Note: the PDK is modified. The flow below ran on ASAP7 with modified .lib files, in which the cells' delays, pin capacitances and power were randomly rescaled. The results are therefore not those of the original ASAP7. The other PDK files (.lef, .gds, wire RC) are unchanged.

==> config.mk <==
export PLATFORM = asap7
export DESIGN_NAME = serial_magnitude_comparator_controller_flat
export DESIGN_NICKNAME = d
export VERILOG_FILES = /design/src/rtl/serial_magnitude_comparator_controller_pkg.sv /design/src/rtl/serial_magnitude_comparator_controller_if.sv /design/src/rtl/serial_magnitude_comparator_controller_cell.sv /design/src/rtl/serial_magnitude_comparator_controller.sv /design/src/flat_wrapper.sv
export SDC_FILE = /design/constraint.sdc
export NUM_CORES = 1
export LEC_CHECK = 0
export BUFFER_PORTS_ARGS = -buffer_cell BUFx2_ASAP7_75t_R
export CAP_MARGIN = 25
export CORE_MARGIN = 1
export CORE_UTILIZATION = 25
export CORNER = TC
export DETAILED_ROUTE_END_ITERATION = 6
export REMOVE_ABC_BUFFERS = 1
export SETUP_SLACK_MARGIN = 5.0
export SKIP_LAST_GASP = 1
export SYNTH_ARGS = -nofsm -noshare
export SYNTH_HDL_FRONTEND = slang
export SYNTH_SLANG_ARGS = --single-unit
export TC_NLDM_LIB_FILES = /design/modified/asap7sc7p5t_AO_RVT_TT_nldm_211120.lib /design/modified/asap7sc7p5t_INVBUF_RVT_TT_nldm_220122.lib /design/modified/asap7sc7p5t_OA_RVT_TT_nldm_211120.lib /design/modified/asap7sc7p5t_SIMPLE_RVT_TT_nldm_211120.lib /design/modified/asap7sc7p5t_SEQ_RVT_TT_nldm_220123.lib
==> constraint.sdc <==
# times in ps, capacitances in fF
create_clock -name clk -period 279 [get_ports clk]
set_input_delay 13.95 -clock clk [delete_from_list [all_inputs] [get_ports clk]]
set_output_delay 13.95 -clock clk [all_outputs]
set_load 5 [all_outputs]
==> src/rtl/serial_magnitude_comparator_controller_pkg.sv <==
// Shared types for the serial magnitude comparator controller.
// Controller FSM state encoding and the index-register width helper.
package serial_comparator_pkg;

  typedef enum logic [1:0] {
    IDLE = 2'd0,
    RUN  = 2'd1,
    DONE = 2'd2
  } state_t;

  // Index register width: clog2 of the operand width, never below one bit.
  function automatic int idx_width(input int w);
    return (w <= 2) ? 1 : $clog2(w);
  endfunction

endpackage

==> src/rtl/serial_magnitude_comparator_controller_if.sv <==
// Start/done bundle between the datapath (master) and the serial comparator (slave).
// Handshake: start is sampled only while idle; done is a one-cycle pulse, results hold until the next accept.
interface serial_magnitude_comparator_controller_if #(
  parameter int WIDTH = 8
);
  import serial_comparator_pkg::*;

  logic             start;
  logic [WIDTH-1:0] operand_a;
  logic [WIDTH-1:0] operand_b;
  logic             busy;
  logic             done;
  logic             greater;
  logic             equal;
  logic             less;
  state_t           fsm_state;

  modport master (
    output start, operand_a, operand_b,
    input  busy, done, greater, equal, less, fsm_state
  );

  modport slave (
    input  start, operand_a, operand_b,
    output busy, done, greater, equal, less, fsm_state
  );

endinterface

==> src/rtl/serial_magnitude_comparator_controller_cell.sv <==
// One-bit cascade comparator cell: resolves one bit pair, passing the upstream
// decision through once the higher bits have already differed.
module one_bit_comparator (
  input  logic input_greater_than,
  input  logic input_equal,
  input  logic x,
  input  logic y,
  output logic output_greater_than,
  output logic output_equal
);

  assign output_greater_than = input_equal ? (x & ~y)  : input_greater_than;
  assign output_equal        = input_equal ? (x ~^ y)  : input_equal;

endmodule

==> src/rtl/serial_magnitude_comparator_controller.sv <==
// Bit-serial magnitude comparator: walks both operands MSB first through one cascade cell.
// Define SERIAL_COMPARATOR_EARLY_EXIT_EN to finish as soon as the operands are known to differ.
module serial_magnitude_comparator_controller
  import serial_comparator_pkg::*;
#(
  parameter int WIDTH = 8
) (
  input  logic clk,
  input  logic rst_n,
  serial_magnitude_comparator_controller_if.slave bus
);

  localparam int IW = idx_width(WIDTH);

  state_t           state;
  logic [WIDTH-1:0] a_r;
  logic [WIDTH-1:0] b_r;
  logic             gt_r;
  logic             eq_r;
  logic [IW-1:0]    idx;
  logic             busy_r;
  logic             done_r;
  logic             greater_r;
  logic             equal_r;
  logic             less_r;

  logic x_bit;
  logic y_bit;
  logic gt_nxt;
  logic eq_nxt;
  logic finish;

  generate
    if (WIDTH == 1) begin : g_single
      assign x_bit = a_r[0];
      assign y_bit = b_r[0];
    end else begin : g_multi
      assign x_bit = a_r[idx];
      assign y_bit = b_r[idx];
    end
  endgenerate

  one_bit_comparator u_cell (
    .input_greater_than  (gt_r),
    .input_equal         (eq_r),
    .x                   (x_bit),
    .y                   (y_bit),
    .output_greater_than (gt_nxt),
    .output_equal        (eq_nxt)
  );

`ifdef SERIAL_COMPARATOR_EARLY_EXIT_EN
  assign finish = (idx == '0) || !eq_nxt;
`else
  assign finish = (idx == '0);
`endif

  always_ff @(posedge clk or negedge rst_n) begin
    if (!rst_n) begin
      state     <= IDLE;
      a_r       <= '0;
      b_r       <= '0;
      gt_r      <= 1'b0;
      eq_r      <= 1'b1;
      idx       <= IW'(WIDTH - 1);
      busy_r    <= 1'b0;
      done_r    <= 1'b0;
      greater_r <= 1'b0;
      equal_r   <= 1'b0;
      less_r    <= 1'b0;
    end else begin
      case (state)
        IDLE: begin
          if (bus.start) begin
            a_r       <= bus.operand_a;
            b_r       <= bus.operand_b;
            gt_r      <= 1'b0;
            eq_r      <= 1'b1;
            idx       <= IW'(WIDTH - 1);
            busy_r    <= 1'b1;
            greater_r <= 1'b0;
            equal_r   <= 1'b0;
            less_r    <= 1'b0;
            state     <= RUN;
          end
        end
        RUN: begin
          gt_r <= gt_nxt;
          eq_r <= eq_nxt;
          if (finish) begin
            // Results come from the cell outputs of this edge, which include the last bit.
            greater_r <= gt_nxt;
            equal_r   <= eq_nxt;
            less_r    <= ~gt_nxt & ~eq_nxt;
            done_r    <= 1'b1;
            state     <= DONE;
          end else begin
            idx <= idx - IW'(1);
          end
        end
        DONE: begin
          done_r <= 1'b0;
          busy_r <= 1'b0;
          state  <= IDLE;
        end
        default: begin
          done_r <= 1'b0;
          busy_r <= 1'b0;
          state  <= IDLE;
        end
      endcase
    end
  end

  assign bus.busy      = busy_r;
  assign bus.done      = done_r;
  assign bus.greater   = greater_r;
  assign bus.equal     = equal_r;
  assign bus.less      = less_r;
  assign bus.fsm_state = state;

endmodule

==> src/flat_wrapper.sv <==
// flat-port wrapper written by rule: the top's interface ports become plain ports
module serial_magnitude_comparator_controller_flat import serial_comparator_pkg::*;
#(
  parameter int WIDTH = 8
)
  (clk, rst_n, bus_start, bus_operand_a, bus_operand_b, bus_busy, bus_done, bus_greater, bus_equal, bus_less, bus_fsm_state);
  serial_magnitude_comparator_controller_if #(.WIDTH(WIDTH)) bus_i ();
  input  logic clk;
  input  logic rst_n;
  input wire logic [$bits(bus_i.start)-1:0] bus_start;
  input wire logic [$bits(bus_i.operand_a)-1:0] bus_operand_a;
  input wire logic [$bits(bus_i.operand_b)-1:0] bus_operand_b;
  output wire logic [$bits(bus_i.busy)-1:0] bus_busy;
  output wire logic [$bits(bus_i.done)-1:0] bus_done;
  output wire logic [$bits(bus_i.greater)-1:0] bus_greater;
  output wire logic [$bits(bus_i.equal)-1:0] bus_equal;
  output wire logic [$bits(bus_i.less)-1:0] bus_less;
  output wire logic [$bits(bus_i.fsm_state)-1:0] bus_fsm_state;
  assign bus_i.start = bus_start;
  assign bus_i.operand_a = bus_operand_a;
  assign bus_i.operand_b = bus_operand_b;
  assign bus_busy = bus_i.busy;
  assign bus_done = bus_i.done;
  assign bus_greater = bus_i.greater;
  assign bus_equal = bus_i.equal;
  assign bus_less = bus_i.less;
  assign bus_fsm_state = bus_i.fsm_state;
  serial_magnitude_comparator_controller #(.WIDTH(WIDTH)) u_core (.clk(clk), .rst_n(rst_n), .bus(bus_i));
endmodule
==> asap7_excerpts/config.mk <==
# Excerpt of asap7/config.mk
# The design's config.mk overrides what is set with ?=.
export DONT_USE_CELLS          = *x1p*_ASAP7* *xp*_ASAP7*
export DONT_USE_CELLS          += SDF* ICG*
export MIN_ROUTING_LAYER       ?= M2
export MIN_CLK_ROUTING_LAYER   ?= M4
export MAX_ROUTING_LAYER       ?= M7
==> asap7_excerpts/tech.lef <==
# Excerpt of asap7/lef/asap7_tech_1x_201209.lef
LAYER M2
  TYPE ROUTING ;
  DIRECTION HORIZONTAL ;
  WIDTH 0.018 ;
  PITCH 0.045 0.036 ;
END M2
LAYER M3
  TYPE ROUTING ;
  DIRECTION VERTICAL ;
  PITCH 0.036 ;
  WIDTH 0.018 ;
END M3
LAYER M4
  TYPE ROUTING ;
  DIRECTION HORIZONTAL ;
  PITCH 0.048 ;
  WIDTH 0.024 ;
END M4
LAYER M5
  TYPE ROUTING ;
  DIRECTION VERTICAL ;
  PITCH 0.048 ;
  WIDTH 0.024 ;
END M5
LAYER M6
  TYPE ROUTING ;
  DIRECTION HORIZONTAL ;
  PITCH 0.064 ;
  WIDTH 0.032 ;
END M6
LAYER M7
  TYPE ROUTING ;
  DIRECTION VERTICAL ;
  PITCH 0.064 ;
  WIDTH 0.032 ;
  TYPE ROUTING ;
  DIRECTION VERTICAL ;
END M7
# Excerpt of asap7/lef/asap7sc7p5t_28_R_1x_220121a.lef
SITE asap7sc7p5t
  CLASS CORE ;
  SIZE 0.054 BY 0.270 ;
END asap7sc7p5t
==> asap7_excerpts/setRC.tcl <==
# Excerpt of asap7/setRC.tcl
# Resistance in kohm and capacitance in fF, per um of wire. Final timing uses extracted values instead.
set_layer_rc -layer M2 -resistance 4.62311E-02 -capacitance 1.84542E-01
set_layer_rc -layer M3 -resistance 3.63251E-02 -capacitance 1.53955E-01
set_layer_rc -layer M4 -resistance 2.03083E-02 -capacitance 1.89434E-01
set_layer_rc -layer M5 -resistance 1.93005E-02 -capacitance 1.71593E-01
set_layer_rc -layer M6 -resistance 1.18619E-02 -capacitance 1.76146E-01
set_layer_rc -layer M7 -resistance 1.25311E-02 -capacitance 1.47030E-01
set_wire_rc -signal -resistance 3.23151E-02 -capacitance 1.73323E-01
set_wire_rc -clock -resistance 5.13971E-02 -capacitance 1.44549E-01
==> asap7_excerpts/modified/cells.lib <==
/* modified .lib: these are not the original PDK's values */
/* Excerpt of the modified library that the flow read. Cells: for some kinds of gate, the type with
   the most instances after synthesis of the first run. It also covers part of the worst setup path
   after layout of the first run. Some of that path's arcs have their delay table, with only the
   index points near the path's slews and loads. Where several tables fit an arc's edges, the
   slowest sets its delay; tables that set no delay on this path are left out. Further tables are
   examples, with their first few index points only. All files have the units and conditions of the
   first. Other cells, attributes and tables are omitted. */
/* /design/modified/asap7sc7p5t_AO_RVT_TT_nldm_211120.lib (modified) */
library (asap7sc7p5t_AO_RVT_TT_nldm_211120) {
  delay_model : table_lookup;
  capacitive_load_unit (1,ff);
  leakage_power_unit : "1pW";
  time_unit : "1ps";
  voltage_unit : "1V";
  nom_voltage : 0.7;
  lu_table_template (delay_template_7x7_x1) {
    variable_1 : input_net_transition;
    variable_2 : total_output_net_capacitance;
  }
  power_lut_template (power_template_7x7_x1) {
    variable_1 : input_transition_time;
    variable_2 : total_output_net_capacitance;
  }
  cell (AO21x1_ASAP7_75t_R) {
    area : 0.08748;
    leakage_power () {
      value : 122.546;
    }
    pin (Y) {
      direction : output;
      function : "(A1 * A2) + (B)";
      max_capacitance : 46.08;
      timing () {
        related_pin : "B";
        timing_sense : positive_unate;
        timing_type : combinational;
        when : "(!A1 * A2)";
        cell_fall (delay_template_7x7_x1) {
          index_1 ("10, 20");
          index_2 ("0.72, 1.44");
          values ( \
            "16.985, 19.3346", \
            "18.9554, 21.2894" \
          );
        }
      }
      internal_power () {
        related_pin : "B";
        when : "(!A1 * !A2)";
        rise_power (power_template_7x7_x1) {
          index_1 ("5, 10, 20");
          index_2 ("0.72, 1.44, 2.88");
          values ( \
            "0.0980398, 0.101972, 0.105192", \
            "0.0940046, 0.0977149, 0.101053", \
            "0.0900509, 0.0931779, 0.0973899" \
          );
        }
      }
    }
    pin (A1) {
      direction : input;
      capacitance : 0.611627;
    }
    pin (A2) {
      direction : input;
      capacitance : 0.627022;
    }
    pin (B) {
      direction : input;
      capacitance : 0.627811;
    }
  }
  cell (AOI211x1_ASAP7_75t_R) {
    area : 0.17496;
    pin (Y) {
      direction : output;
      function : "(!A1 * !B * !C) + (!A2 * !B * !C)";
      max_capacitance : 46.08;
      timing () {
        related_pin : "C";
        timing_sense : negative_unate;
        timing_type : combinational;
        when : "(!A1 * A2 * !B)";
        cell_rise (delay_template_7x7_x1) {
          index_1 ("5, 10, 20");
          index_2 ("2.88, 5.76");
          values ( \
            "19.1526, 32.0231", \
            "20.2187, 33.0979", \
            "22.3756, 35.3052" \
          );
        }
      }
    }
    pin (A1) {
      direction : input;
      capacitance : 0.903487;
    }
    pin (A2) {
      direction : input;
      capacitance : 0.995564;
    }
    pin (B) {
      direction : input;
      capacitance : 0.968739;
    }
    pin (C) {
      direction : input;
      capacitance : 1.06061;
    }
  }
}
/* /design/modified/asap7sc7p5t_INVBUF_RVT_TT_nldm_220122.lib (modified) */
library (asap7sc7p5t_INVBUF_RVT_TT_nldm_211120) {
  lu_table_template (delay_template_7x7_x1) {
    variable_1 : input_net_transition;
    variable_2 : total_output_net_capacitance;
  }
  cell (BUFx2_ASAP7_75t_R) {
    area : 0.0729;
    leakage_power () {
      value : 252.388;
    }
    pin (Y) {
      direction : output;
      function : "A";
      max_capacitance : 92.16;
      timing () {
        related_pin : "A";
        timing_sense : positive_unate;
        timing_type : combinational;
        cell_rise (delay_template_7x7_x1) {
          index_1 ("5, 10");
          index_2 ("1.44, 2.88");
          values ( \
            "11.4832, 13.7314", \
            "12.6886, 14.8896" \
          );
        }
      }
    }
    pin (A) {
      direction : input;
      capacitance : 0.534279;
    }
  }
  cell (INVx1_ASAP7_75t_R) {
    area : 0.04374;
    leakage_power () {
      value : 63.9485;
    }
    pin (Y) {
      direction : output;
      function : "!A";
      max_capacitance : 46.08;
      timing () {
        related_pin : "A";
        timing_sense : negative_unate;
        timing_type : combinational;
        cell_rise (delay_template_7x7_x1) {
          index_1 ("5, 10, 20");
          index_2 ("0.72, 1.44, 2.88");
          values ( \
            "4.42058, 6.2984, 9.96832", \
            "5.56759, 7.43418, 11.0803", \
            "7.41965, 9.7719, 13.5453" \
          );
        }
      }
    }
    pin (A) {
      direction : input;
      capacitance : 0.68812;
    }
  }
}
/* /design/modified/asap7sc7p5t_OA_RVT_TT_nldm_211120.lib (modified) */
library (asap7sc7p5t_OA_RVT_TT_nldm_211120) {
  lu_table_template (delay_template_7x7_x1) {
    variable_1 : input_net_transition;
    variable_2 : total_output_net_capacitance;
  }
  cell (OA211x2_ASAP7_75t_R) {
    area : 0.11664;
    pin (Y) {
      direction : output;
      function : "(A1 * B * C) + (A2 * B * C)";
      max_capacitance : 92.16;
      timing () {
        related_pin : "C";
        timing_sense : positive_unate;
        timing_type : combinational;
        when : "(A1 * A2 * B)";
        cell_fall (delay_template_7x7_x1) {
          index_1 ("10, 20");
          index_2 ("1.44, 2.88, 5.76");
          values ( \
            "34.0102, 37.5992, 43.2665", \
            "37.0515, 40.6367, 46.2777" \
          );
        }
      }
    }
    pin (A1) {
      direction : input;
      capacitance : 0.375831;
    }
    pin (A2) {
      direction : input;
      capacitance : 0.398019;
    }
    pin (B) {
      direction : input;
      capacitance : 0.303235;
    }
    pin (C) {
      direction : input;
      capacitance : 0.31143;
    }
  }
  cell (OA21x2_ASAP7_75t_R) {
    area : 0.10206;
    leakage_power () {
      value : 264.955;
    }
    pin (Y) {
      direction : output;
      function : "(A1 * B) + (A2 * B)";
      max_capacitance : 92.16;
    }
    pin (A1) {
      direction : input;
      capacitance : 0.427107;
    }
    pin (A2) {
      direction : input;
      capacitance : 0.450366;
    }
    pin (B) {
      direction : input;
      capacitance : 0.440944;
    }
  }
}
/* /design/modified/asap7sc7p5t_SIMPLE_RVT_TT_nldm_211120.lib (modified) */
library (asap7sc7p5t_SIMPLE_RVT_TT_nldm_211120) {
  lu_table_template (delay_template_7x7_x1) {
    variable_1 : input_net_transition;
    variable_2 : total_output_net_capacitance;
  }
  power_lut_template (power_template_7x7_x1) {
    variable_1 : input_transition_time;
    variable_2 : total_output_net_capacitance;
  }
  cell (AND2x2_ASAP7_75t_R) {
    area : 0.08748;
    leakage_power () {
      value : 196.22;
    }
    pin (Y) {
      direction : output;
      function : "(A * B)";
      max_capacitance : 92.16;
      timing () {
        related_pin : "B";
        timing_sense : positive_unate;
        timing_type : combinational;
        cell_fall (delay_template_7x7_x1) {
          index_1 ("20, 40, 80, 160");
          index_2 ("1.44, 2.88");
          values ( \
            "27.0535, 30.4849", \
            "34.2242, 37.7747", \
            "44.3241, 48.1066", \
            "58.5021, 62.7311" \
          );
        }
      }
      internal_power () {
        related_pin : "B";
        rise_power (power_template_7x7_x1) {
          index_1 ("5, 10, 20");
          index_2 ("1.44, 2.88");
          values ( \
            "0.204863, 0.214138", \
            "0.200907, 0.210079", \
            "0.193779, 0.199102" \
          );
        }
      }
    }
    pin (A) {
      direction : input;
      capacitance : 0.531659;
    }
    pin (B) {
      direction : input;
      capacitance : 0.578954;
    }
  }
  cell (NAND2x1_ASAP7_75t_R) {
    area : 0.08748;
    leakage_power () {
      value : 112.22;
    }
    pin (Y) {
      direction : output;
      function : "(!A) + (!B)";
      max_capacitance : 46.08;
      timing () {
        related_pin : "A";
        timing_sense : negative_unate;
        timing_type : combinational;
        cell_rise (delay_template_7x7_x1) {
          index_1 ("5, 10");
          index_2 ("0.72, 1.44, 2.88");
          values ( \
            "9.85825, 12.6742, 18.1667", \
            "11.4879, 14.3963, 19.8704" \
          );
        }
      }
    }
    pin (A) {
      direction : input;
      capacitance : 0.980281;
    }
    pin (B) {
      direction : input;
      capacitance : 0.980428;
    }
  }
  cell (NOR2x1_ASAP7_75t_R) {
    area : 0.08748;
    leakage_power () {
      value : 155.919;
    }
    pin (Y) {
      direction : output;
      function : "(!A * !B)";
      max_capacitance : 46.08;
      timing () {
        related_pin : "A";
        timing_sense : negative_unate;
        timing_type : combinational;
        cell_rise (delay_template_7x7_x1) {
          index_1 ("5, 10");
          index_2 ("0.72, 1.44");
          values ( \
            "6.55228, 8.53302", \
            "7.6138, 9.61018" \
          );
        }
      }
    }
    pin (A) {
      direction : input;
      capacitance : 0.881197;
    }
    pin (B) {
      direction : input;
      capacitance : 0.895118;
    }
  }
  cell (OR4x1_ASAP7_75t_R) {
    area : 0.10206;
    leakage_power () {
      value : 121.693;
    }
    pin (Y) {
      direction : output;
      function : "(A) + (B) + (C) + (D)";
      max_capacitance : 46.08;
      timing () {
        related_pin : "A";
        timing_sense : positive_unate;
        timing_type : combinational;
        cell_rise (delay_template_7x7_x1) {
          index_1 ("5, 10, 20");
          index_2 ("0.72, 1.44");
          values ( \
            "11.2021, 13.7466", \
            "12.6089, 15.1414", \
            "15.0282, 17.5622" \
          );
        }
      }
    }
    pin (A) {
      direction : input;
      capacitance : 0.679639;
    }
    pin (B) {
      direction : input;
      capacitance : 0.629115;
    }
    pin (C) {
      direction : input;
      capacitance : 0.624466;
    }
    pin (D) {
      direction : input;
      capacitance : 0.646644;
    }
  }
  cell (TIEHIx1_ASAP7_75t_R) {
    area : 0.04374;
    leakage_power () {
      value : 1.85889;
    }
    pin (H) {
      direction : output;
      function : "1";
    }
  }
  cell (XOR2x1_ASAP7_75t_R) {
    area : 0.17496;
    leakage_power () {
      value : 336.503;
    }
    pin (Y) {
      direction : output;
      function : "(A * !B) + (!A * B)";
      max_capacitance : 46.08;
      timing () {
        related_pin : "A";
        timing_sense : positive_unate;
        timing_type : combinational;
        when : "!B";
        cell_rise (delay_template_7x7_x1) {
          index_1 ("20, 40, 80");
          index_2 ("0.72, 1.44");
          values ( \
            "21.6718, 24.6707", \
            "26.2502, 29.2461", \
            "32.4867, 35.4615" \
          );
        }
      }
    }
    pin (A) {
      direction : input;
      capacitance : 1.44305;
    }
    pin (B) {
      direction : input;
      capacitance : 1.44645;
    }
  }
}
/* /design/modified/asap7sc7p5t_SEQ_RVT_TT_nldm_220123.lib (modified) */
library (asap7sc7p5t_SEQ_RVT_TT_nldm_220123) {
  lu_table_template (delay_template_7x7) {
    variable_1 : input_net_transition;
    variable_2 : total_output_net_capacitance;
  }
  power_lut_template (passive_power_template_7x1) {
    variable_1 : input_transition_time;
  }
  cell (DFFASRHQNx1_ASAP7_75t_R) {
    area : 0.37908;
    leakage_power () {
      value : 525.17;
    }
    pin (QN) {
      direction : output;
      function : "IQN";
      max_capacitance : 46.08;
      timing () {
        related_pin : "CLK";
        timing_sense : non_unate;
        timing_type : rising_edge;
        cell_fall (delay_template_7x7) {
          index_1 ("20, 40, 80");
          index_2 ("2.88, 5.76, 11.52");
          values ( \
            "52.0605, 61.7311, 77.2985", \
            "56.1412, 65.8148, 81.3931", \
            "62.0602, 71.7364, 87.3173" \
          );
        }
      }
    }
    pin (CLK) {
      direction : input;
      capacitance : 0.425867;
      internal_power () {
        when : "(!D * !RESETN * !SETN * !QN)";
        rise_power (passive_power_template_7x1) {
          index_1 ("5, 10, 20");
          values ( \
            "0.395181, 0.39088, 0.383657" \
          );
        }
      }
    }
    pin (D) {
      direction : input;
      capacitance : 0.516745;
    }
    pin (RESETN) {
      direction : input;
      capacitance : 0.680607;
    }
    pin (SETN) {
      direction : input;
      capacitance : 0.993094;
    }
    ff (IQN,IQNN) {
      clear : "!SETN";
      clocked_on : "CLK";
      next_state : "!D";
      preset : "!RESETN";
    }
  }
}
(results with the modified .lib)
Use of the excerpt's cells after synthesis of the first run:

Instances and area
* DFFASRHQNx1: number 28, area of all instances 10.614 um2
* AO21x1: number 22, area of all instances 1.925 um2
* INVx1: number 17, area of all instances 0.744 um2
* AND2x2: number 13, area of all instances 1.137 um2
* NAND2x1: number 11, area of all instances 0.962 um2
* NOR2x1: number 11, area of all instances 0.962 um2
* OA21x2: number 7, area of all instances 0.714 um2
* OA211x2: number 6, area of all instances 0.700 um2
* BUFx2: number 5, area of all instances 0.364 um2
* OR4x1: number 2, area of all instances 0.204 um2
* AOI211x1: number 1, area of all instances 0.175 um2
* XOR2x1: number 1, area of all instances 0.175 um2
* TIEHIx1: number 1, area of all instances 0.044 um2
* other types (9): number 18, area of all instances 1.735 um2
* all cells: number 143, area of all instances 20.456 um2

Cell delays on the worst setup path of the routed design of the first run:

Extracted parasitics: loads include the wires, and delays are computed at the effective capacitance, not at the whole load.

* path type: register to register
* launch clock arrival: 35.8 ps

Arc by arc
* DFFASRHQNx1: pins CLK->QN, edges rise->fall, wire delay to the input 0.0 ps, input slew 34.0 ps, fanout 6, load capacitance 5.86 fF, cell delay 64.6 ps, output arrival 100.3 ps
* AND2x2: pins B->Y, edges fall->fall, wire delay to the input 0.6 ps, input slew 42.4 ps, fanout 2, load capacitance 0.94 fF, cell delay 33.6 ps, output arrival 134.5 ps
* OA211x2: pins C->Y, edges fall->fall, wire delay to the input 0.0 ps, input slew 10.3 ps, fanout 1, load capacitance 0.66 fF, cell delay 32.2 ps, output arrival 166.7 ps
* AO21x1: pins B->Y, edges fall->fall, wire delay to the input 0.0 ps, input slew 11.2 ps, fanout 1, load capacitance 1.37 fF, cell delay 19.2 ps, output arrival 186.0 ps
* AOI211x1: pins C->Y, edges fall->rise, wire delay to the input 0.2 ps, input slew 11.0 ps, fanout 4, load capacitance 3.71 fF, cell delay 24.0 ps, output arrival 210.2 ps
* XOR2x1: pins A->Y, edges rise->rise, wire delay to the input 0.3 ps, input slew 44.2 ps, fanout 2, load capacitance 1.09 fF, cell delay 28.4 ps, output arrival 238.9 ps
* OA21x2: pins A2->Y, edges rise->rise, wire delay to the input 0.1 ps, input slew 22.1 ps, fanout 1, load capacitance 0.60 fF, cell delay 20.7 ps, output arrival 259.7 ps

* arrival time: 259.7 ps
* data required time: 301.5 ps
* slack: 41.8 ps

(results with the modified .lib)
==> metrics.csv, run 1 <==
stage;metric;value;unit
timing;finalCritPeriodShare;0.8502;
synthesis;ys_ff_latch;28;
synthesis;mappedNetlistArea;20.46;sq um
pwr;power_density;25760;nW/um^2
floorplan;start_util;0.2546;
floorplan;rows;33;
placed_design;dp_hpwl;276.7;um
placed_design;gp_congestion;0.5308;
timing;setup_tns;0;ps
timing;tightestPinTransition;72.33;ps
synthesis;yosys_warnings;1;
layout;multi_input_area;8.427;sq um
clock_tree;clock_path_buffers;2;
clock_tree;insertion_delay;36;ps
critical_path;critical-path-slowest-cell;DFFASRHQNx1;
routing;vias;1466;
critical_path;crit_chain;AND2x2, OA211x2, AO21x1, AOI211x1, XOR2x1, OA21x2;
routing;drt-initial-drc-count;47;
synthesis;yosysTopAreaCell;DFFASRHQNx1;
layout;final_core_util;0.3355;
clock_tree;tritoncts;done;
timing;layout_min_cycle_time;237.2;ps
clock_tree;cts.sinks;28;
layout;fin_cells;282;
floorplan;fp.dieW;11.05;um
floorplan;core-area;80.35;sq um
job;drv_cap;0;
critical_path;cp-start-kind;flop;
routing;m2_length;166;um
outcome;status;finished, final reports clean;
layout;antennaDiodeCount;0;
floorplan;dieArea;122.0;sq um
clock_tree;numCtsBuffers;3;
critical_path;cp_max_fo;6;
synthesis;yosysUniqueCellTypes;22;
placed_design;dp_cells;259;
layout;n_fill_cell;419;
placed_design;place_ws;47.92;ps
timing;setup_viol;0;
clock_tree;clkTransAtPathRegs;34;ps
routing;drt_pass1_iterations;3;
synthesis;ys_seq_area_frac;0.5189;
timing;setup_ws;41.80;ps
critical_path;rr_worst_depth;6;
critical_path;cp_data_arrival_time;260;ps
routing;wl_per_cell;1.330;um
routing;ant_nets;0;
routing;wl_m3;163;um
clock_tree;cts_setup_buffers;0;
synthesis;synth_top_area_frac;0.5189;
routing;via_per_inst;5.199;
synthesis;syn_area_per_cell;0.1430;sq um
floorplan;ioPinCount;26;
critical_path;criticalPathCategory;flop to flop;
routing;drt-total-wl;375;um
layout;syn_to_final_growth;31.79;%
pwr;peakVddDrop;5353;uV
critical_path;crit_required;302;ps
min_path;hold_path.class;primary input to async pin;
timing;finalHoldViolCount;0;
critical_path;timing.rr.start;u_core.idx[2]$_DFFE_PN1P_;
timing;max_slew_margin;0.7740;
layout;final_common_cell;BUFx2;
routing;drc;0;
synthesis;netlist_instances;143;
critical_path;end_kind;flop;
timing;fmax;4216;MHz
timing;drv_slew;0;
synthesis;ys_top_cells_by_area;DFFASRHQNx1 52%, AO21x1 9.4%, AND2x2 5.6%;
layout;regArea;10.61;sq um
floorplan;die_h;11.05;um
global_routing;grt_max_degree;25;
critical_path;r2r_end;u_core.eq_r$_DFFE_PN1P_;
pwr;cellLeakagePower;0.02699;uW
global_routing;grtUsageTotal;0.03905;
clock_tree;post_cts_resize_count;0;
clock_tree;h-tree-depth;1;
layout;nets;236;
timing;finClkSkew;5.144;ps
layout;final_cell_mix;47 x BUFx2, 28 x DFFASRHQNx1, 28 x TIEHIx1;
routing;m4WireLength;35;um
global_routing;grt_pass1_wl;625;um
critical_path;r2r_slack;42;ps
layout;drive_gt1_frac;0.3796;
global_routing;first_global_vias;1326;
pwr;totalPowerFinal;694.4;uW
global_routing;grt_remaining_overflow;0;
placed_design;portBuffers;25;
clock_tree;cts-root-buf;BUFx2;
critical_path;max_stage_delay;65;ps
timing;rsz0062_at_grt;false;
[cells in the mapped netlist]
master and count:
DFFASRHQNx1 28, AO21x1 22, INVx1 17, AND2x2 13
NAND2x1 11, NOR2x1 11, OA21x2 7, OA211x2 6
BUFx2 5, AND3x1 4, AOI21x1 3, INVx2 3
AO32x1 2, OR3x1 2, OR4x1 2, AND2x4 1
AND4x1 1, AOI211x1 1, BUFx3 1, OAI21x1 1
TIEHIx1 1, XOR2x1 1
[repair_timing]
item,4_1_cts,5_1_grt
endpoints found under the setup margin,0,0
hold buffers,17,2
endpoints found under the hold margin,36,2
[per-stage QoR]
step / area, sq um / hold WS, ps
2_1_floorplan: 21.18 / -5.251
3_3_place_gp: 25.28 / 31.15
3_5_place_dp: 25.28 / 31.27
4_1_cts: 26.81 / 0.4844
5_1_grt: 26.96 / 4.586
6_report: 26.96 / 4.701
[registers in the layout, summed over array words and instances, names as in the netlist, 2 cells and up]
name                  cells
u_core.a_r                8
u_core.idx                3
u_core.b_r                8
u_core.bus.fsm_state      2
[layer usage]
metal	part of all wire	track usage	vias up
M6	0	0	0
M2	0.44	0.09876	797
M5	0.027	0.008532	0
M3	0.43	0.06775	77
M1	-	-	583
M4	0.093	0.01774	9
M7	0	0	-
[how the worst max path moves through the flow]
stage,endpoint,start,slack [ps]
2_1_floorplan,u_core.a_r[1]$_DFFE_PN0P_,u_core.bus.fsm_state[1]$_DFFE_PN0P_,35
5_1_grt,u_core.eq_r$_DFFE_PN1P_,u_core.idx[1]$_DFFE_PN1P_,34
6_report,u_core.eq_r$_DFFE_PN1P_,u_core.idx[2]$_DFFE_PN1P_,42
3_3_place_gp,u_core.eq_r$_DFFE_PN1P_,u_core.idx[1]$_DFFE_PN1P_,52
3_5_place_dp,u_core.eq_r$_DFFE_PN1P_,u_core.idx[1]$_DFFE_PN1P_,48
4_1_cts,u_core.eq_r$_DFFE_PN1P_,u_core.idx[1]$_DFFE_PN1P_,41
[cells by family (layout without fill, tap and decap cells)]
group | Yosys count | count (layout) | share of synthesized area
and+or+nand+nor | 45 | 45 | 0.1974
AOI/OAI and AO/OA | 42 | 42 | 0.2060
DFF | 28 | 28 | 0.5189
buffers and inverters | 26 | 72 | 0.06700
other | 1 | 28 | 0.002138
xor gates and xnor gates | 1 | 1 | 0.008553
[critical path, delay by kind of cell, from the launching register on]
family,cells,cell delay [ps]
AO/OA/AOI/OAI,4,96
AND/OR/NAND/NOR,1,34
flip-flops,1,65
XOR/XNOR,1,28
[power breakdown]
group | total [uW] | switching [uW] | leakage, uW | internal, uW
clock network | 48.9 | 35.5 | 0.000475 | 13.5
logic | 326 | 158 | 0.0178 | 169
registers | 319 | 37.9 | 0.00873 | 281
[cell type report]
type	instances	area share
Clock buffer	3	0.008112
Clock inverter	1	0.002704
Inverter	20	0.03407
Multi-Input combinational cell	88	0.3126
Sequential cell	28	0.3937
Tap cell	66	0.07139
Tie cell	28	0.04543
Timing Repair Buffer	48	0.1320
Note: power is estimated with default switching activity, not from simulation.
==> run 2: changes to the inputs <==
--- a/config.mk
+++ b/config.mk
@@ -6,8 +6,8 @@
 export NUM_CORES = 1
 export LEC_CHECK = 0
 export BUFFER_PORTS_ARGS = -buffer_cell BUFx2_ASAP7_75t_R
-export CAP_MARGIN = 25
-export CORE_MARGIN = 1
+export CAP_MARGIN = 20
+export CORE_MARGIN = 1.2
 export CORE_UTILIZATION = 25
 export CORNER = TC
 export DETAILED_ROUTE_END_ITERATION = 6
(results with the modified .lib)
==> run 2 against run 1 <==
Setup slack hardly changed. Total power decreased by 0.19%. Sequential share of layout area increased by 0.19 points. Final area fell by 0.49%. Largest cell class unchanged. Fmax about the same. Count of clock-buffer cells in the layout is the same. Non-clock buffer count fell by 1. First-iteration DRC count decreased by 2.1%. Sequential cell count unchanged. Clock power down 2%.
==> metrics.csv, run 2 (synthesis gave the netlist of run 1 again) <==
stage;metric;value;unit;change
outcome;status;finished, final reports clean;;
layout;antennaDiodeCount;0;;unchanged
critical_path;end_kind;flop;;
critical_path;path_buf_inv;0;;unchanged
pwr;comb_power_share;0.470;;about the same
routing;drt-total-wl;369;um;-1.6%
layout;drive_gt1_frac;0.3767;;-0.002885
routing;drt-initial-drc-count;46;;-2.1%
routing;ant_nets;0;;unchanged
critical_path;cp_max_fo;7;;+1
routing;m4WireLength;32;um;-8.6%
layout;syn_to_final_growth;31.15;%;
clock_tree;cts_setup_buffers;0;;unchanged
critical_path;critical-path-slowest-cell;DFFASRHQNx1;;
timing;setup_viol;0;;unchanged
layout;final_common_cell;BUFx2;;
global_routing;grt_max_degree;29;;+16%
min_path;min_path_cells;3;;
min_path;hold_path_end;u_core.b_r[3]$_DFFE_PN0P_;;
pwr;peakVddDrop;4354;uV;-19%
critical_path;max_stage_delay;65;ps;about the same
clock_tree;clkTransAtPathRegs;32;ps;-2 ps
pwr;switching_power;229.7;uW;-0.53%
layout;final_cell_mix;46 x BUFx2, 28 x DFFASRHQNx1, 28 x TIEHIx1;;
layout;reg_top3;u_core.a_r (8), u_core.b_r (8), u_core.idx (3);;
timing;drv_slew;0;;unchanged
routing;vias;1446;;-1.4%
pwr;cellLeakagePower;0.02687;uW;-0.47%
global_routing;first_global_vias;1370;;+3.3%
critical_path;timing.rr.start;u_core.idx[1]$_DFFE_PN1P_;;
timing;setup_tns;0;ps;unchanged
timing;finalCritPeriodShare;0.8503;;about the same
clock_tree;numCtsBuffers;3;;unchanged
critical_path;crit_chain;AND2x2, OA211x2, AO21x1, AOI211x1, AND3x1, AO21x1;;
critical_path;cp_data_arrival_time;259;ps;about the same
critical_path;r2r_end;u_core.bus.less$_DFFE_PN0P_;;
placed_design;dp_hpwl;286.4;um;+3.5%
placed_design;portBuffers;25;;unchanged
pwr;pwr-share-clk;0.069;;about the same
layout;nets;235;;-0.42%
timing;rsz0062_at_grt;false;;
timing;max_slew_margin;0.7358;;-0.03814
floorplan;rows;32;;-3.0%
pwr;swShare;0.3315;;-0.001131
clock_tree;h-tree-depth;1;;unchanged
critical_path;path_depth;6;;unchanged
global_routing;grtUsageTotal;0.03508;;-0.003964
routing;drt_pass1_iterations;4;;+1
timing;finalHoldViolCount;0;;unchanged
critical_path;path_common_cell;AO21x1;;
floorplan;dieArea;131.0;sq um;+7.4%
critical_path;critical_path.top_delay_family;compound AO/OA/AOI/OAI gates;;
clock_tree;cts.sinks;28;;unchanged
job;drv_cap;0;;unchanged
routing;m2_length;163;um;-1.8%
global_routing;grt_pass1_wl;622;um;-0.48%
clock_tree;clock_path_buffers;2;;unchanged
critical_path;criticalPathCategory;flop to flop;;
min_path;min-delay-start;bus_operand_b[3];;
pwr;totalPowerFinal;693.1;uW;-0.19%
routing;wl_m3;162;um;-0.61%
min_path;hold_path.class;primary input to flop;;
critical_path;crit_required;301;ps;about the same
floorplan;fp.dieW;11.45;um;+3.6%
timing;finClkSkew;4.176;ps;-0.9684 ps
floorplan;start_util;0.2641;;+0.009536
pwr;intPower;463.3;uW;about the same
clock_tree;insertion_delay;35;ps;about the same
clock_tree;cts-root-buf;BUFx2;;
pwr;power_density;25830;nW/um^2;+0.30%
floorplan;core-area;77.45;sq um;-3.6%
layout;n_fill_cell;414;;-1.2%
layout;multi_input_area;8.427;sq um;unchanged
layout;regArea;10.61;sq um;unchanged
critical_path;cp-start-kind;flop;;
timing;fmax;4215;MHz;about the same
critical_path;rr_worst_depth;6;;unchanged
timing;tightestPinTransition;84.53;ps;+12.20 ps
pwr;seqPwrFrac;0.461;;+0.002
critical_path;r2r_slack;42;ps;about the same
floorplan;die_h;11.45;um;+3.6%
clock_tree;tritoncts;done;;
clock_tree;cts.hold.buffers_added;14;;-3
routing;via_per_inst;5.183;;-0.30%
placed_design;gp_congestion;0.5503;;+3.7%
routing;wl_per_cell;1.323;um;-0.54%
floorplan;ioPinCount;26;;unchanged
timing;layout_min_cycle_time;237.2;ps;+0.03730 ps
clock_tree;post_cts_resize_count;0;;unchanged
global_routing;grt_remaining_overflow;0;;unchanged
routing;drc;0;;unchanged
## run 2: changes by cell type in the layout (fill, tap and decap cells not counted)
cell   previous run  this run
BUFx2            47        46
## run 2: worst max-delay path by stage
stage,start,to,slack (ps)
3_5_place_dp,u_core.idx[1]$_DFFE_PN1P_,u_core.bus.less$_DFFE_PN0P_,49
2_1_floorplan,u_core.bus.fsm_state[1]$_DFFE_PN0P_,u_core.a_r[1]$_DFFE_PN0P_,35
5_1_grt,u_core.idx[1]$_DFFE_PN1P_,u_core.bus.equal$_DFFE_PN0P_,33
6_report,u_core.idx[1]$_DFFE_PN1P_,u_core.bus.less$_DFFE_PN0P_,42
3_3_place_gp,u_core.idx[1]$_DFFE_PN1P_,u_core.eq_r$_DFFE_PN1P_,52
4_1_cts,u_core.idx[1]$_DFFE_PN1P_,u_core.bus.less$_DFFE_PN0P_,43
## run 2: metal layers
| layer | up-vias | global-route usage | part of all wire |
|---|---|---|---|
| M7 | - | 0 | 0 |
| M4 | 8 | 0.01883 | 0.087 |
| M1 | 581 | - | - |
| M3 | 63 | 0.06217 | 0.44 |
| M5 | 0 | 0.007412 | 0.030 |
| M6 | 0 | 0 | 0 |
| M2 | 794 | 0.08387 | 0.44 |
## run 2: cell type report
cell class / instances / area share
sequential: 28 / 0.3957
multi-input combinational: 88 / 0.3141
timing repair buffer: 47 / 0.1299
tap: 64 / 0.06957
tie: 28 / 0.04565
inverter: 20 / 0.03424
clock buffer: 3 / 0.008152
clock inverter: 1 / 0.002717
## run 2: metrics by stage
step                worst slack [ps]  instances  cell area, sq um  hold slack, ps    util
detailed placement             48.97        257             25.22           31.29  0.3257
finish                         41.76        279             26.83           7.649  0.3464
global route                   33.38        279             26.83           6.379  0.3464
CTS                            42.91        275             26.54          0.2198  0.3426
floorplan                      34.79        164             21.18          -5.251       -
global placement               52.27        257             25.22           31.17  0.3257
## run 2: worst min-delay path: stages
cell	delay, ps
BUFx2	10
AND2x2	20
AO21x1	13
## run 2: power groups by stage
stage | logic, uW | clock network, uW | registers, uW
after floorplan | 261 | 0 | 334
after global placement | 322 | 0 | 325
after detailed placement | 323 | 0 | 326
after CTS | 327 | 49.5 | 320
after global routing | 345 | 52.0 | 322
final | 326 | 47.9 | 320
==> run 3: changes to the inputs <==
--- a/config.mk
+++ b/config.mk
@@ -5,7 +5,7 @@
 export SDC_FILE = /design/constraint.sdc
 export NUM_CORES = 1
 export LEC_CHECK = 0
-export BUFFER_PORTS_ARGS = -buffer_cell BUFx2_ASAP7_75t_R
+export BUFFER_PORTS_ARGS = -buffer_cell BUFx3_ASAP7_75t_R
 export CAP_MARGIN = 20
 export CORE_MARGIN = 1.2
 export CORE_UTILIZATION = 25
(results with the modified .lib)
==> run 3 against run 2 <==
Hold slack worse by 4.4 ps. Wire length up 3.5%. Setup slack improved by 1.6 ps. Clock skew down 0.76 ps. Utilization up 0.47 points. Register-to-register slack better by 2 ps. Sequential cell count is the same. Fmax grew 0.70%. Count of clock-buffer cells in the layout is the same.
==> metrics.csv, run 3 (synthesis gave the netlist of run 1 again) <==
stage;metric;value;unit;change
outcome;status;finished, final reports clean;;
critical_path;critical-path-slowest-cell;DFFASRHQNx1;;
layout;nets;235;;unchanged
timing;drv_slew;0;;unchanged
floorplan;die_h;11.45;um;unchanged
global_routing;grt_max_degree;29;;unchanged
global_routing;first_global_vias;1472;;+7.4%
timing;rsz0062_at_grt;false;;
critical_path;cp_data_arrival_time;258;ps;about the same
global_routing;grt_remaining_overflow;0;;unchanged
critical_path;max_stage_delay;65;ps;about the same
floorplan;dieArea;131.0;sq um;unchanged
placed_design;postPlaceCellArea;25.59;sq um;+1.4%
layout;antennaDiodeCount;0;;unchanged
timing;finalCritPeriodShare;0.8444;;-0.005888
critical_path;path_buf_inv;0;;unchanged
layout;final_cell_mix;29 x BUFx3, 28 x DFFASRHQNx1, 28 x TIEHIx1;;
pwr;cellLeakagePower;0.02862;uW;+6.5%
timing;setup_tns;0;ps;unchanged
clock_tree;h-tree-depth;1;;unchanged
routing;drc;0;;unchanged
global_routing;grt_pass1_wl;674;um;+8.4%
layout;design_area;27.19;sq um;+1.4%
clock_tree;cts.sinks;28;;unchanged
floorplan;core-area;77.45;sq um;unchanged
placed_design;gp_congestion;0.5469;;-0.62%
routing;drt_pass1_iterations;3;;-1
routing;drt-total-wl;382;um;+3.5%
routing;ant_nets;0;;unchanged
critical_path;crit_chain;AND2x2, OA211x2, AO21x1, AOI211x1, XOR2x1, OA21x2;;
timing;layout_min_cycle_time;235.6;ps;-1.643 ps
routing;via_per_inst;5.280;;+1.9%
layout;regArea;10.61;sq um;unchanged
pwr;totalPowerFinal;701.4;uW;+1.2%
critical_path;cp_max_fo;7;;unchanged
layout;final_common_cell;BUFx3;;
routing;vias;1473;;+1.9%
timing;finalHoldViolCount;0;;unchanged
clock_tree;cts-root-buf;BUFx2;;
layout;drive_gt1_frac;0.3767;;unchanged
clock_tree;numCtsBuffers;3;;unchanged
timing;tightestPinTransition;95.05;ps;+10.52 ps
critical_path;r2r_slack;43;ps;+2 ps
clock_tree;clkTransAtPathRegs;31;ps;about the same
timing;finClkSkew;3.416;ps;-0.7592 ps
floorplan;rows;32;;unchanged
timing;fmax;4245;MHz;+0.70%
critical_path;end_kind;flop;;
placed_design;dp_hpwl;292.1;um;+2.0%
routing;wl_per_cell;1.369;um;+3.5%
clock_tree;insertion_delay;34;ps;about the same
critical_path;criticalPathCategory;flop to flop;;
min_path;hold_path.class;primary input to async pin;;
placed_design;portBuffers;25;;unchanged
pwr;power_density;25790;nW/um^2;-0.16%
floorplan;start_util;0.2641;;unchanged
layout;syn_to_final_growth;32.93;%;
pwr;peakVddDrop;4899;uV;+13%
critical_path;cp-start-kind;flop;;
floorplan;ioPinCount;26;;unchanged
placed_design;dp_cells;257;;unchanged
timing;max_slew_margin;0.7030;;-0.03287
floorplan;fp.dieW;11.45;um;unchanged
clock_tree;tritoncts;done;;
routing;drt-initial-drc-count;48;;+4.3%
timing;setup_viol;0;;unchanged
job;drv_cap;0;;unchanged
global_routing;grtUsageTotal;0.03791;;+0.002832
critical_path;crit_required;301;ps;about the same
layout;reg_top3;u_core.a_r (8), u_core.b_r (8), u_core.idx (3);;
clock_tree;post_cts_resize_count;0;;unchanged
layout;multi_input_area;8.427;sq um;unchanged
clock_tree;clock_path_buffers;2;;unchanged
layout;fin_cells;279;;unchanged
layout;n_fill_cell;410;;-0.97%
critical_path;critical_path.top_delay_family;compound AO/OA/AOI/OAI gates;;
run 3: worst paths after layout:
| check | startpoint | end | cells past startpoint |
|---|---|---|---|
| worst max-delay path | u_core.idx[1]$_DFFE_PN1P_ | u_core.eq_r$_DFFE_PN1P_ | 6 |
| worst min-delay path | rst_n | u_core.bus.busy$_DFFE_PN0P_ | 3 |
| worst max register to register | u_core.idx[1]$_DFFE_PN1P_ | u_core.eq_r$_DFFE_PN1P_ | 6 |
| worst min register to register | u_core.gt_r$_DFFE_PN0P_ | u_core.gt_r$_DFFE_PN0P_ | 1 |
| max in group asynchronous | rst_n | u_core.idx[1]$_DFFE_PN1P_ | 3 |
| min in group clk | bus_operand_b[3] | u_core.b_r[3]$_DFFE_PN0P_ | 3 |
run 3: stage by stage:
stage | setup slack, ps | hold WS [ps] | utilization
6_report | 43.40 | 3.297 | 0.3511
2_1_floorplan | 34.79 | -5.251 | -
4_1_cts | 42.74 | 6.208 | 0.3511
3_3_place_gp | 51.76 | 22.53 | 0.3304
5_1_grt | 35.89 | 4.605 | 0.3511
3_5_place_dp | 48.68 | 22.65 | 0.3304
run 3: worst register-to-register path: cells and delay by family, from the launching register on:
kind	cells	stage delay (ps)
compound gates	4	96
flops	1	65
simple gates	1	36
xor+xnor	1	28
run 3: per-layer routing:
| metal | routed length [um] | share of wire | GRT usage | vias to the layer above |
|---|---|---|---|---|
| M1 | - | - | - | 581 |
| M2 | 170 | 0.45 | 0.08819 | 820 |
| M3 | 167 | 0.44 | 0.07020 | 64 |
| M4 | 31 | 0.081 | 0.01883 | 8 |
| M5 | 11 | 0.029 | 0.008338 | 0 |
| M6 | 0 | 0 | 0 | 0 |
| M7 | 0 | 0 | 0 | - |
run 3: layout make-up:
cell class,instances,share of cell area
well taps,64,0.06863
flip-flops and latches,28,0.3903
multi-input cells,88,0.3099
repair buffers,47,0.1416
clock buffers,3,0.008043
inverters,20,0.03378
clock inverters,1,0.002681
tie cells,28,0.04504
run 3: timing repair:
action,CTS,global route
hold buffers,18,0
hold endpoints to repair,36,0
setup buffers,0,0
run 3: power breakdown:
group          total [uW]  switching [uW]  leakage (uW)  internal (uW)
clock network        48.2            34.8      0.000475           13.5
registers             319            38.1       0.00873            281
logic                 334             159        0.0194            174
total                 701             232        0.0286            469
